## src/rtl/pwm_regs.sv

```systemverilog
// pwm_regs: MMIO register bank assembling 16-bit PWM settings from byte writes.
// Define PWM_REGS_SHADOW_EN to double-buffer DIV/PERIOD/DUTY until a period boundary.
module pwm_regs #(
    parameter logic [15:0] BASE_ADDR = 16'hF010
) (
    input  logic        clk,
    input  logic        reset,
    input  logic [15:0] mmio_addr,
    input  logic [7:0]  mmio_wdata,
    input  logic        mmio_we,
    input  logic        mmio_re,
    output logic [7:0]  mmio_rdata,
    input  logic        period_wrap,
    output logic [15:0] pwm_ctrl,
    output logic [15:0] pwm_div,
    output logic [15:0] pwm_period,
    output logic [15:0] pwm_duty,
    output logic        pending
);
    logic [15:0] off;
    logic        in_win, wr, ctrl_wr, lo_wr, hi_wr, stat;
    logic [1:0]  idx;
    logic [1:0]  ctrl_q, ctrl_d;
    logic [7:0]  lo_hold_q, lo_hold_d, rdata_q, rdata_d, rbyte;
    logic [15:0] act_q [3];
    logic [15:0] act_d [3];
    logic [15:0] view [3];
    logic [15:0] word;

    assign off     = mmio_addr - BASE_ADDR;
    assign in_win  = off < 16'd9;
    assign wr      = mmio_we && in_win;
    assign idx     = off[2:1] - 2'd1;
    assign ctrl_wr = wr && off[3:0] == 4'd0;
    assign lo_wr   = wr && !off[3] && off[2:1] != 2'd0 && !off[0];
    assign hi_wr   = wr && !off[3] && off[2:1] != 2'd0 && off[0];

`ifdef PWM_REGS_SHADOW_EN
    logic [15:0] stg_q [3];
    logic [15:0] stg_d [3];
    logic        pending_q, pending_d, xfer;

    // A HI write on a transfer edge is staged behind the values being committed
    always_comb begin
        xfer      = pending_q && (period_wrap || !ctrl_q[0] || (wr && off[3] && mmio_wdata[0]));
        pending_d = hi_wr || (pending_q && !xfer);
        stat      = pending_q;
        for (int i = 0; i < 3; i++) begin
            stg_d[i] = (hi_wr && idx == 2'(i)) ? {mmio_wdata, lo_hold_q} : stg_q[i];
            act_d[i] = xfer ? stg_q[i] : act_q[i];
            view[i]  = stg_q[i];
        end
    end

    always_ff @(posedge clk) begin
        if (reset) begin
            stg_q     <= '{16'd1, 16'd0, 16'd0};
            pending_q <= 1'b0;
        end else begin
            stg_q     <= stg_d;
            pending_q <= pending_d;
        end
    end

    assign pending = pending_q;
`else
    logic unused_wrap;
    assign unused_wrap = period_wrap;

    always_comb begin
        stat = 1'b0;
        for (int i = 0; i < 3; i++) begin
            act_d[i] = (hi_wr && idx == 2'(i)) ? {mmio_wdata, lo_hold_q} : act_q[i];
            view[i]  = act_q[i];
        end
    end

    assign pending = 1'b0;
`endif

    always_comb begin
        ctrl_d    = ctrl_wr ? mmio_wdata[1:0] : ctrl_q;
        lo_hold_d = lo_wr ? mmio_wdata : lo_hold_q;
        word      = off[3] ? {15'd0, stat} :
                    off[2:1] == 2'd0 ? {14'd0, ctrl_q} :
                    idx == 2'd0 ? view[0] :
                    idx == 2'd1 ? view[1] : view[2];
        rbyte     = off[0] ? word[15:8] : word[7:0];
        rdata_d   = mmio_re ? (in_win ? rbyte : 8'd0) : rdata_q;
    end

    always_ff @(posedge clk) begin
        if (reset) begin
            ctrl_q    <= 2'd0;
            lo_hold_q <= 8'd0;
            rdata_q   <= 8'd0;
            act_q     <= '{16'd1, 16'd0, 16'd0};
        end else begin
            ctrl_q    <= ctrl_d;
            lo_hold_q <= lo_hold_d;
            rdata_q   <= rdata_d;
            act_q     <= act_d;
        end
    end

    assign mmio_rdata = rdata_q;
    assign pwm_ctrl   = {14'd0, ctrl_q};
    assign pwm_div    = act_q[0];
    assign pwm_period = act_q[1];
    assign pwm_duty   = act_q[2];
endmodule

```

## config.mk

```make
export PLATFORM = asap7
export DESIGN_NAME = pwm_regs
export DESIGN_NICKNAME = d
export VERILOG_FILES = /design/src/rtl/pwm_regs.sv
export SDC_FILE = /design/constraint.sdc
export NUM_CORES = 1
export LEC_CHECK = 0
export ABC_AREA = 0
export BUFFER_PORTS_ARGS = -buffer_cell BUFx2_ASAP7_75t_R
export CAP_MARGIN = 10
export CORE_MARGIN = 1
export CORE_UTILIZATION = 55
export CORNER = WC
export DETAILED_ROUTE_END_ITERATION = 8
export HOLD_SLACK_MARGIN = 12.0
export PLACE_DENSITY = 0.9
export SETUP_SLACK_MARGIN = 40.0
export SYNTH_ARGS = -nofsm -noshare
export SYNTH_HDL_FRONTEND = slang
export SYNTH_SLANG_ARGS = --single-unit
```

## constraint.sdc

```tcl
# times in ps, capacitances in fF
create_clock -name clk -period 695 [get_ports clk]
set_input_delay 139 -clock clk [delete_from_list [all_inputs] [get_ports clk]]
set_output_delay 139 -clock clk [all_outputs]
set_load 10 [all_outputs]
```

-- Word level (Yosys, flattened, before mapping)
Index checks and enable logic that the tools add are counted.
- register bits: 66
- input port bits: 29
- output and inout port bits: 73
- logic and storage cells: 32
- add/sub/neg operators: 2
- magnitude comparators: 1
- equality and inequality tests: 2
- mux-type cells: 6
- reduce and logical (&&, ||, !) cells: 15
- operators by type and width (operator ; count):
    two-way mux 16 bit ; 4
    less-than comparator 16 x 4 -> 1 bit (second input constant) ; 1
    two-way mux 8 bit ; 2
    subtractor 16 bit (second input constant) ; 1
    logical AND 1 bit ; 9
    zero test 2 bit ; 2
    zero test 4 bit ; 1
    == test 2 x 1 -> 1 bit (second input constant) ; 1
    == test 2 bit (second input constant) ; 1
    zero test 1 bit ; 2
    nonzero test 2 bit ; 1
    subtractor 2 x 1 -> 2 bit (second input constant) ; 1

-- Logic depth before layout (Yosys ltp)
Gate-level depths: netlist of the first run.
- depth in word-level cells: 9
- mapped depth: 9
- depth with buffers taken out: 5

-- Worst setup path after synthesis of the first run
OpenSTA, ideal clock, no wires.
- path kind: input to register
- start: input port mmio_addr[1]
- end: register lo_hold_q[5]
- arrival time: 537.2 ps
- slack: 130.2 ps
- stages: 9
- path buffers: 4
- cells stage by stage: BUFx3 > OA31x2 > OR4x1 > OR5x1 > BUFx2 > BUFx3 > NAND2x1 > OA211x2 > BUFx2
- longest elaborated chain between the ends: 6
- ends and longest elaborated chain (item ; RTL line ; RTL):
    start: declaration ; 8 ; input logic [15:0] mmio_addr,
    subtractor 16 bit (*) ; 30 ; assign off = mmio_addr - BASE_ADDR;
    less-than comparator 16 x 4 -> 1 bit ; 31 ; assign in_win = off < 16'd9;
    logical AND 1 bit ; 32 ; assign wr = mmio_we && in_win;
    logical AND 1 bit ; 35 ; assign lo_wr = wr && !off[3] && off[2:1] != 2'd0 && !off[0];
    logical AND 1 bit (*) (2 in series) ; 35 ;
    end signal: assignment ; 100 ; lo_hold_q <= lo_hold_d;
    end: declaration ; 24 ; logic [7:0] lo_hold_q, lo_hold_d, rdata_q, rdata_d, rbyte;
Mark *: on every way between the ends. The rest lies on a longest branch, timed or not.
A chain may end at the register's enable or synchronous reset.

-- Worst setup path after layout of the first run
- start: input port mmio_addr[2]
- end: register act_q (netlist bit pwm_period[13])
- longest elaborated chain between the ends: 7
- ends and longest elaborated chain (item ; RTL line ; RTL):
    subtractor 16 bit (*) ; 30 ;
    less-than comparator 16 x 4 -> 1 bit ; 31 ;
    logical AND 1 bit ; 32 ;
    logical AND 1 bit (3 in series) ; 36 ; assign hi_wr = wr && !off[3] && off[2:1] != 2'd0 && off[0];
    logical AND 1 bit (*) ; 73 ; act_d[i] = (hi_wr && idx == 2'(i)) ? {mmio_wdata, lo_hold_q} : act_q[i];
    end signal: assignment ; 97 ; act_q <= '{16'd1, 16'd0, 16'd0};
    end signal: assignment ; 102 ; act_q <= act_d;
    end: declaration ; 25 ; logic [15:0] act_q [3];
Marks and branches as above.

==> results.md, run 1 <==
### Timing
- 0 — number of max-slew violations in the final report
- 0.756 — share of the cycle needed by the critical path after routing
- false — setup repair after global routing missed its margin
- 1900 MHz — Achievable Freq
- 8.09 ps — final worst clock skew
- 0.201 — headroom to the max-slew limit
- 87.0 ps — worst hold slack after final layout
- 169 ps — post-route setup slack
- 526 ps — clock period minus final worst setup slack
- 256 ps — Least-Margin Pin Slew
- 0 ps — final setup TNS
- 0 — final hold violations
- 0 — final setup violating endpoints

### Job
- 0 — number of maximum-capacitance constraint violations

### Place
- 0.588 — RD Place Congestion
- 57.8 um2 — Placement Cell Area
- 85 — I/O Buffers
- 80.9 ps — Post-Place Setup Slack
- 567 — Placed Cells
- 882 um — half-perimeter wire length after placement

### Synth
- 53.6 um2 — cell area after synthesis
- 1 — synthesis warning total
- DFFHQNx1 — post-synth top area cell
- 0.117 um2 — mean area per synthesized cell
- DFFHQNx1 36%, BUFx2 9.1%, OA211x2 8.9% — cell types with the largest area share after synthesis
- 25 — number of different library cells in the post-synthesis netlist
- 0.359 — area share of the largest cell type after synthesis
- 66 — flop and latch count out of synthesis
- 0.359 — post-synthesis sequential area ratio
- 459 — synthesized instance count

### Clock network
- 0 — post-CTS sizing
- 3 — H-tree lvl count
- done — clock tree from TritonCTS
- 96 ps — clock latency at the later pin of the worst-skew pair
- 0 — number of hold-repair buffers added at the cts stage
- 0 — post-CTS setup buffer count
- 66 — count of clock tree sinks
- 2 — maximum clock insertion buffer count
- 49 ps — clock input transition at the sequential cells of the worst setup and hold paths
- 9 — total CTS buffers
- BUFx2 — buffer type at the clock tree root

### Finish
- 535 — number of nets in the layout
- 59.0 um2 — final standard cell area without fillers
- 0.340 — fraction of layout instances using a drive strength above 1
- 0.618 — share of the core filled with cells in the final layout
- 581 — Layout Cells excl Fill
- 482 — # fillers
- 10.2% — P&R area growth vs syn
- 0 — Antenna Diode Count

### Worst hold path
- reg -> reg — min-delay worst type

### Global route
- 0 — GRT Residual Overflow
- 0.100 — aggregate global-route resource usage
- 3772 — number of global-route vias before repair
- 55 — pin count of the biggest net entering global routing
- 1790 um — first-pass GRT wire length

### Routing
- 4270 — Via Count
- 0 — DR DRC count
- 144 — first-iteration detailed-routing DRC count
- 2.00 um — routed wirelength normalized by instance count
- 1160 um — wire length after detailed routing
- 7.35 — via count normalized by instance count
- 4 — total iterations of the first detailed-routing run
- 0 — number of nets with antenna violations after detailed routing

### Power and ir drop
- 2650 nW/um2 — power density cells
- 0.563 — sequential power share
- 775 nW — static leakage
- 113 uW — Power Internal
- 0.824 mV — worst vdd rail ir drop
- 42.7 uW — switching power
- 0.273 — switching share of total power
- 0.313 — Clock power frac
- 156 uW — Overall Power
- 0.124 — combinational share of power

### Worst setup path
- flip-flop — Crit. End Element
- 22 — maximum net fanout on the critical path
- 765 ps — data required time at the worst endpoint
- input pin — Critical Path Start Type
- in -> reg — critical path class
- 596 ps — worst path arrival time

### Floorplan
- 102 — I/O pin cnt
- 11.9 um — die span in y
- 0.561 — initial standard-cell utilization of the core
- 11.9 um — die extent in x
- 95.5 um2 — placeable core region
- 36 — number of rows created at floorplan
- 141 um2 — die area

### Outcome
- completed — run status

-- layout by cell type, fill, tap and decap left out, types with 5 or more instances in the layout --
| cell type | count |
|---|---|
| BUFx2 | 105 |
| AND3x1 | 34 |
| NOR2x1 | 20 |
| OR3x1 | 5 |
| AOI211x1 | 17 |
| OR4x1 | 5 |
| AO21x1 | 49 |
| INVx1 | 66 |
| AND4x1 | 14 |
| AND2x2 | 11 |
| TIELOx1 | 15 |
| OA211x2 | 41 |
| NAND2x1 | 22 |
| AOI21x1 | 9 |
| OR5x1 | 10 |
| OR2x2 | 7 |
| DFFHQNx1 | 66 |
-- synth_stat cells, drive strengths merged --
master / n
AND2: 11
AND3: 34
AND4: 14
AND5: 1
AO21: 49
AO221: 1
AO32: 1
AO33: 1
AOI21: 9
AOI211: 17
BUF: 73
DFFHQN: 66
INV: 67
NAND2: 22
NOR2: 20
OA21: 2
OA211: 41
OA31: 1
OAI21: 1
OR2: 7
OR3: 5
OR4: 5
OR5: 10
TIELO: 1
-- state kept, by name, indices dropped and copies added (netlist names) --
| signal | count |
|---|---|
| pwm_period | 16 |
| mmio_rdata | 8 |
| ctrl_q | 2 |
| pwm_duty | 16 |
| pwm_div | 16 |
| lo_hold_q | 8 |
-- critical path, stage by stage --
cell      delay, ps
BUFx2            64
OA31x2           69
OR4x1            52
AOI211x1         54
NAND2x1         137
OA211x2          76
-- logic make-up after synthesis --
kind of cell / count (synthesis) / share of synthesized area
buffers and inverters: 140 / 0.156
other: 1 / 0.000817
flip-flops: 66 / 0.359
AND/OR/NAND/NOR: 129 / 0.222
AO/OA/AOI/OAI: 123 / 0.262
-- final timing paths --
kind	startpoint	end	slack [ps]	cells past startpoint
min reg2reg	pwm_period[1]	pwm_period[1]	87	1
max reg2reg	pwm_duty[12]	mmio_rdata[4]	380	4
min	pwm_period[1]	pwm_period[1]	87	1
max	mmio_addr[2]	pwm_period[13]	169	6
-- routing by layer --
| metal | vias to the layer above | GRT usage | routed length [um] |
|---|---|---|---|
| M7 | - | 0 | 0 |
| M6 | 0 | 0 | 0 |
| M5 | 0 | 0.0373 | 67 |
| M4 | 87 | 0.0340 | 153 |
| M3 | 386 | 0.196 | 545 |
| M2 | 2182 | 0.224 | 398 |
| M1 | 1615 | - | - |
-- power by group through the flow --
stage          Clock [mW]  Sequential [mW]  Combinational, mW
2_1_floorplan           0           0.0918             0.0168
3_3_place_gp            0           0.0918             0.0187
3_5_place_dp            0           0.0918             0.0190
4_1_cts            0.0486           0.0880             0.0190
5_1_grt            0.0513           0.0879             0.0200
6_report           0.0488           0.0879             0.0193
-- layout make-up --
class / instances / area [um2] / share of cell area
inverters: 67 / 2.95 / 0.0499
multi-input cells: 252 / 25.9 / 0.439
tie cells: 15 / 0.656 / 0.0111
flip-flops and latches: 66 / 19.2 / 0.326
well taps: 72 / 2.10 / 0.0356
clock buffers: 12 / 1.05 / 0.0178
clock inverters: 2 / 0.146 / 0.00247
repair buffers: 95 / 6.93 / 0.117
Note: power is estimated with default switching activity, not from simulation.
==> run 2, diff against run 1 <==
--- a/config.mk
+++ b/config.mk
@@ -5,15 +5,15 @@
 export SDC_FILE = /design/constraint.sdc
 export NUM_CORES = 1
 export LEC_CHECK = 0
-export ABC_AREA = 0
+export ABC_AREA = 1
 export BUFFER_PORTS_ARGS = -buffer_cell BUFx2_ASAP7_75t_R
 export CAP_MARGIN = 10
 export CORE_MARGIN = 1
-export CORE_UTILIZATION = 55
+export CORE_UTILIZATION = 50
 export CORNER = WC
 export DETAILED_ROUTE_END_ITERATION = 8
 export HOLD_SLACK_MARGIN = 12.0
-export PLACE_DENSITY = 0.9
+export PLACE_DENSITY = 0.86
 export SETUP_SLACK_MARGIN = 40.0
 export SYNTH_ARGS = -nofsm -noshare
 export SYNTH_HDL_FRONTEND = slang
==> constraint.sdc (replaced) <==
# times in ps, capacitances in fF
create_clock -name clk -period 430 [get_ports clk]
set_input_delay 86 -clock clk [delete_from_list [all_inputs] [get_ports clk]]
set_output_delay 86 -clock clk [all_outputs]
set_load 10 [all_outputs]
==> results.md, run 2 <==
### Global route
- 2010 um — first-pass GRT wire length, was 1790 um
- 24 — pin count of the biggest net entering global routing, was 55
- 0.0964 — aggregate global-route resource usage, was 0.100
- 4176 — number of global-route vias before repair, was 3772
- 0 — GRT Residual Overflow, unchanged

### Floorplan
- 102 — I/O pin cnt, unchanged
- 165 um2 — die area, was 141 um2
- 0.519 — initial standard-cell utilization of the core, was 0.561
- 39 — number of rows created at floorplan, was 36
- 12.9 um — die span in y, was 11.9 um
- 12.9 um — die extent in x, was 11.9 um
- 114 um2 — placeable core region, was 95.5 um2

### Routing
- 127 um — detailed-routed wire length on M4, was 153 um
- 0 — DR DRC count, unchanged
- 649 um — routed wl M3, was 545 um
- 4216 — Via Count, was 4270
- 1.87 um — routed wirelength normalized by instance count, was 2.00 um
- 6.25 — via count normalized by instance count, was 7.35
- 0 — number of nets with antenna violations after detailed routing, unchanged
- 95 — first-iteration detailed-routing DRC count, was 144
- 435 um — M2 Routed Length, was 398 um
- 1260 um — wire length after detailed routing, was 1160 um
- 3 — total iterations of the first detailed-routing run, was 4

### Place
- 1020 um — half-perimeter wire length after placement, was 882 um
- 85 — I/O Buffers, unchanged
- -46.1 ps — Post-Place Setup Slack, was 80.9 ps
- 0.572 — RD Place Congestion, was 0.588
- 659 — Placed Cells, was 567

### Finish
- 621 — number of nets in the layout, was 535
- 104 x BUFx2, 80 x INVx1, 79 x NOR2x1 — most used cells in the layout excluding fill and tap cells, was 105 x BUFx2, 66 x INVx1, 66 x DFFHQNx1
- 20.1% — P&R area growth vs syn, was 10.2%
- 675 — Layout Cells excl Fill, was 581
- BUFx2 — commonest non-fill, non-tap cell in the layout, unchanged
- 0.380 — fraction of layout instances using a drive strength above 1, was 0.340
- 0 — Antenna Diode Count, unchanged

### Clock network
- 0 — post-CTS sizing, unchanged
- 38 ps — clock input transition at the sequential cells of the worst setup and hold paths, was 49 ps
- 92 ps — clock latency at the later pin of the worst-skew pair, was 96 ps
- 66 — count of clock tree sinks, unchanged
- 0 — number of hold-repair buffers added at the cts stage, unchanged
- 3 — H-tree lvl count, unchanged
- 2 — maximum clock insertion buffer count, unchanged
- 0 — post-CTS setup buffer count, unchanged
- done — clock tree from TritonCTS, unchanged
- 9 — total CTS buffers, unchanged
- BUFx4 — buffer type at the clock tree root, was BUFx2

### Synth
- 66 — flop and latch count out of synthesis, unchanged
- 477 — synthesized instance count, was 459
- 0.124 um2 — mean area per synthesized cell, was 0.117 um2
- DFFHQNx1 — leading register cell type out of synthesis, unchanged
- 59.0 um2 — cell area after synthesis, was 53.6 um2
- 29 — number of different library cells in the post-synthesis netlist, was 25
- 0 — fraction of registers with async set/reset, unchanged
- 0.326 — post-synthesis sequential area ratio, was 0.359
- 1 — synthesis warning total, unchanged
- DFFHQNx1 33%, NOR2x1 12%, OAI21x1 10% — cell types with the largest area share after synthesis, was DFFHQNx1 36%, BUFx2 9.1%, OA211x2 8.9%
- 0.326 — area share of the largest cell type after synthesis, was 0.359
- NOR2x1 — most frequently used cell type in the post-synthesis netlist
- DFFHQNx1 — post-synth top area cell, unchanged
- 84 x NOR2x1, 81 x INVx1, 66 x DFFHQNx1 — top cells by instance count after synthesis, was 67 x BUFx2, 67 x INVx1, 66 x DFFHQNx1

### Timing
- 0 ps — final setup TNS, unchanged
- 2630 MHz — Achievable Freq
- 0.883 — share of the cycle needed by the critical path after routing
- 6.58 ps — final worst clock skew, was 8.09 ps
- 0 — final hold violations, unchanged
- 0.584 — headroom to the max-slew limit, was 0.201
- 380 ps — clock period minus final worst setup slack
- 34.4 ps — worst hold slack after final layout, was 87.0 ps
- 0 — number of max-slew violations in the final report, unchanged
- false — setup repair after global routing missed its margin, unchanged
- 0 — final setup violating endpoints, unchanged
- 50.4 ps — post-route setup slack, was 169 ps
- 133 ps — Least-Margin Pin Slew, was 256 ps

### Worst setup path
- 16 — maximum net fanout on the critical path, was 22
- input pin — Critical Path Start Type, unchanged
- flip-flop — Crit. End Element, unchanged
- mmio_addr[7] — Critical Path Start, was mmio_addr[2]
- in -> reg — critical path class, unchanged
- pwm_div[12] — launching point of the worst reg2reg path, was pwm_duty[12]
- 450 ps — worst path arrival time, was 596 ps
- 500 ps — data required time at the worst endpoint, was 765 ps

### Power and ir drop
- 971 nW — static leakage, was 775 nW
- 2.28 mV — worst vdd rail ir drop, was 0.824 mV
- 4230 nW/um2 — power density cells, was 2650 nW/um2

### Outcome
- completed — run status, unchanged

### Job
- 0 — number of maximum-capacitance constraint violations, unchanged

### Worst hold path
- mmio_wdata[5] — beginning of the worst hold path, was pwm_period[1]
- in -> reg — min-delay worst type, was reg -> reg

## run 2: power by group
part | leakage, nW | internal, mW | switching (mW)
Sequential | 166 | 0.142 | 0.00000324
Combinational | 771 | 0.0129 | 0.0289
Clock | 35.0 | 0.0595 | 0.0551
Total | 971 | 0.215 | 0.0840
## run 2: kinds of logic after synthesis
kind of cell | count (synthesis) | share of synthesized area
AO/OA/AOI/OAI | 130 | 0.241
buffers and inverters | 120 | 0.122
flip-flops | 66 | 0.326
other | 1 | 0.000742
AND/OR/NAND/NOR | 160 | 0.310
## run 2: metrics by stage
| step | utilization | total power [mW] | cell area [um2] |
|---|---|---|---|
| floorplan | - | 0.182 | 60.3 |
| global placement | 0.606 | 0.190 | 68.9 |
| detailed placement | 0.606 | 0.191 | 68.9 |
| CTS | 0.623 | 0.300 | 70.9 |
| global route | 0.623 | 0.306 | 70.9 |
| finish | 0.623 | 0.300 | 70.9 |
## run 2: path summary, 6_finish.rpt
kind / slack [ps] / end / cells after the start
worst max-delay path: 50 / lo_hold_q[1] / 10
worst min-delay path: 34 / pwm_period[13] / 3
worst max register to register: 119 / mmio_rdata[4] / 6
worst min register to register: 98 / mmio_rdata[0] / 3
## run 2: final cells by class
| class | count | area, um2 |
|---|---|---|
| repair buffers | 127 | 10.1 |
| tie cells | 15 | 0.656 |
| well taps | 78 | 2.27 |
| multi-input cells | 290 | 32.8 |
| flip-flops and latches | 66 | 19.2 |
| fillers | 603 | 42.9 |
| clock inverters | 5 | 0.394 |
| inverters | 83 | 3.73 |
| clock buffers | 11 | 1.56 |
## run 2: routing by layer
| metal | vias to the layer above | track usage | share of wire |
|---|---|---|---|
| M6 | 0 | 0 | 0 |
| M4 | 62 | 0.0271 | 0.10 |
| M3 | 255 | 0.206 | 0.52 |
| M7 | - | 0 | 0 |
| M5 | 0 | 0.0309 | 0.037 |
| M1 | 1689 | - | - |
| M2 | 2210 | 0.203 | 0.35 |
## run 2: worst max-delay path: stages
cell     delay [ps]
BUFx2            29
NOR2x2           19
AND2x4           32
AOI21x1          20
INVx1            24
NAND3x2          34
NOR2x2           41
BUFx2            46
NAND2x2          59
OA21x2           54
==> run 3, diff against run 2 <==
--- a/config.mk
+++ b/config.mk
@@ -8,12 +8,14 @@
 export ABC_AREA = 1
 export BUFFER_PORTS_ARGS = -buffer_cell BUFx2_ASAP7_75t_R
 export CAP_MARGIN = 10
+export CELL_PAD_IN_SITES_DETAIL_PLACEMENT = 0
+export CELL_PAD_IN_SITES_GLOBAL_PLACEMENT = 2
 export CORE_MARGIN = 1
-export CORE_UTILIZATION = 50
+export CORE_UTILIZATION = 31
 export CORNER = WC
 export DETAILED_ROUTE_END_ITERATION = 8
 export HOLD_SLACK_MARGIN = 12.0
-export PLACE_DENSITY = 0.86
+export PLACE_DENSITY = 0.85
 export SETUP_SLACK_MARGIN = 40.0
 export SYNTH_ARGS = -nofsm -noshare
 export SYNTH_HDL_FRONTEND = slang
==> results.md, run 3 (same netlist as run 2, synthesis figures left out) <==
### Worst setup path
- BUFx2 -> NOR2x2 -> AOI21x1 -> NOR3x1 -> NAND3x2 -> NOR2x2 -> BUFx3 -> NAND2x2 -> OA21x2 — worst-path cell chain, was BUFx2 -> NOR2x2 -> AND2x4 -> AOI21x1 -> INVx1 -> NAND3x2 -> NOR2x2 -> BUFx2 -> NAND2x2 -> OA21x2
- flip-flop — Crit. End Element, unchanged
- in -> reg — critical path class, unchanged
- NOR2x2 — cell with the most instances on the worst path
- pwm_div[15] — launching point of the worst reg2reg path, was pwm_div[12]
- 6 — Worst R2R Path Depth, unchanged
- simple AND/OR/NAND/NOR gates — Worst path top cell family by delay, unchanged
- mmio_rdata[7] — end of the worst register-to-register path, was mmio_rdata[4]
- 499 ps — data required time at the worst endpoint, was 500 ps
- 57 ps — delay contributed by the slowest stage of the critical path, was 59 ps
- 118 ps — internal reg-to-reg setup slack, was 119 ps
- 447 ps — worst path arrival time, was 450 ps
- 2 — total buffers and inverters traversed by the critical path, was 3
- 16 — maximum net fanout on the critical path, unchanged
- NAND2x2 — Slowest-stage cell, CP, unchanged
- input pin — Critical Path Start Type, unchanged

### Power and ir drop
- 0.280 — switching share of total power, about the same
- 4230 nW/um2 — power density cells, about the same
- 0.390 — Clock power frac, was 0.383
- 218 uW — Power Internal, was 215 uW
- 0.469 — sequential power share, was 0.475
- 1.85 mV — worst vdd rail ir drop, was 2.28 mV
- 0.141 — combinational share of power, was 0.142
- 980 nW — static leakage, was 971 nW
- 84.9 uW — switching power, was 84.0 uW

### Routing
- 52 — first-iteration detailed-routing DRC count, was 95
- 0 — DR DRC count, unchanged
- 1.98 um — routed wirelength normalized by instance count, was 1.87 um
- 4199 — Via Count, was 4216
- 4 — total iterations of the first detailed-routing run, was 3
- 0 — number of nets with antenna violations after detailed routing, unchanged
- 1380 um — wire length after detailed routing, was 1260 um
- 6.00 — via count normalized by instance count, was 6.25

### Floorplan
- 0.319 — initial standard-cell utilization of the core, was 0.519
- 102 — I/O pin cnt, unchanged
- 185 um2 — placeable core region, was 114 um2
- 249 um2 — die area, was 165 um2
- 50 — number of rows created at floorplan, was 39
- 15.8 um — die span in y, was 12.9 um
- 15.8 um — die extent in x, was 12.9 um

### Timing
- false — setup repair after global routing missed its margin, unchanged
- 379 ps — clock period minus final worst setup slack, was 380 ps
- 2640 MHz — Achievable Freq, was 2630 MHz
- 0 — final hold violations, unchanged
- 0.880 — share of the cycle needed by the critical path after routing, was 0.883
- 0 ps — final setup TNS, unchanged
- 0 — final setup violating endpoints, unchanged
- 51.4 ps — post-route setup slack, was 50.4 ps
- 0 — number of max-slew violations in the final report, unchanged
- 6.86 ps — final worst clock skew, was 6.58 ps
- 137 ps — Least-Margin Pin Slew, was 133 ps
- 0.573 — headroom to the max-slew limit, was 0.584

### Clock network
- done — clock tree from TritonCTS, unchanged
- 0 — number of hold-repair buffers added at the cts stage, unchanged
- 3 — H-tree lvl count, unchanged
- 9 — total CTS buffers, unchanged
- 0 — post-CTS setup buffer count, unchanged
- 2 — maximum clock insertion buffer count, unchanged
- 93 ps — clock latency at the later pin of the worst-skew pair, was 92 ps
- 0 — post-CTS sizing, unchanged
- 34 ps — clock input transition at the sequential cells of the worst setup and hold paths, was 38 ps
- 66 — count of clock tree sinks, unchanged
- BUFx4 — buffer type at the clock tree root, unchanged

### Place
- 69.8 um2 — Placement Cell Area, was 68.9 um2
- 85 — I/O Buffers, unchanged
- 684 — Placed Cells, was 659
- 0.559 — RD Place Congestion, was 0.572
- 1110 um — half-perimeter wire length after placement, was 1020 um
- -45.7 ps — Post-Place Setup Slack, was -46.1 ps

### Finish
- 624 — number of nets in the layout, was 621
- 21.9% — P&R area growth vs syn, was 20.1%
- 949 — # fillers, was 603
- BUFx2 — commonest non-fill, non-tap cell in the layout, unchanged
- 107 x BUFx2, 80 x INVx1, 79 x NOR2x1 — most used cells in the layout excluding fill and tap cells, was 104 x BUFx2, 80 x INVx1, 79 x NOR2x1
- 71.9 um2 — final standard cell area without fillers, was 70.9 um2
- 0.388 — share of the core filled with cells in the final layout, was 0.623
- 0 — Antenna Diode Count, unchanged
- 700 — Layout Cells excl Fill, was 675
- 0.383 — fraction of layout instances using a drive strength above 1, was 0.380

### Global route
- 0.0692 — aggregate global-route resource usage, was 0.0964
- 0.156 — grt M2 use, was 0.203
- 2120 um — first-pass GRT wire length, was 2010 um
- 0 — GRT Residual Overflow, unchanged
- 0.137 — M3 routing resource usage after global routing, was 0.206
- 4051 — number of global-route vias before repair, was 4176
- M2 — peak-usage layer in the global routing report, was M3
- 24 — pin count of the biggest net entering global routing, unchanged
- 0.0281 — fraction of M4 tracks used by global routing, was 0.0271

### Worst hold path
- in -> reg — min-delay worst type, unchanged
- mmio_wdata[3] — beginning of the worst hold path, was mmio_wdata[5]
- 3 — hold-critical path depth, unchanged
- pwm_period[11] — Worst Hold Endpoint, was pwm_period[13]

### Outcome
- completed — run status, unchanged

### Job
- 0 — number of maximum-capacitance constraint violations, unchanged

[run 3: stage by stage]
stage	total power [mW]	hold WS, ps
after CTS	0.306	29.5
final	0.304	32.6
after floorplan	0.182	92.9
after global routing	0.311	25.8
after detailed placement	0.191	99.1
after global placement	0.191	97.8
[run 3: worst max-delay path by stage]
stage	from	to	slack [ps]	cells past startpoint
after floorplan	mmio_addr[0]	pwm_div[0]	-2	10
after global placement	mmio_addr[4]	lo_hold_q[4]	-41	10
after detailed placement	mmio_addr[4]	lo_hold_q[7]	-46	10
after CTS	mmio_addr[4]	lo_hold_q[7]	55	10
after global routing	mmio_addr[1]	lo_hold_q[7]	42	9
final	mmio_addr[1]	lo_hold_q[7]	51	9
[run 3: per-layer routing]
| metal | wire length, um | vias up | part of all wire |
|---|---|---|---|
| M2 | 566 | 2236 | 0.41 |
| M5 | 44 | 0 | 0.032 |
| M4 | 132 | 49 | 0.095 |
| M7 | 0 | - | 0 |
| M3 | 639 | 218 | 0.46 |
| M6 | 0 | 0 | 0 |
| M1 | - | 1696 | - |
[run 3: worst min-delay path, cell delays in order]
cell and delay (ps):
BUFx2 30, NOR2x1 16, NOR2x1 16
[run 3: layout make-up]
type                       count  area (um2)  area share
clock inverter                 4       0.350     0.00487
tie                           15       0.656     0.00913
multi-input combinational    290        32.8       0.457
sequential                    66        19.2       0.268
clock buffer                  12        1.68      0.0233
inverter                      83        3.75      0.0521
tap                          100        2.92      0.0406
timing repair buffer         130        10.4       0.145
[run 3: power by group through the flow]
| stage | logic (mW) | clock network, mW | registers, mW |
|---|---|---|---|
| 2_1_floorplan | 0.0334 | 0 | 0.148 |
| 3_3_place_gp | 0.0427 | 0 | 0.148 |
| 3_5_place_dp | 0.0430 | 0 | 0.148 |
| 4_1_cts | 0.0431 | 0.120 | 0.142 |
| 5_1_grt | 0.0449 | 0.124 | 0.142 |
| 6_report | 0.0429 | 0.118 | 0.142 |
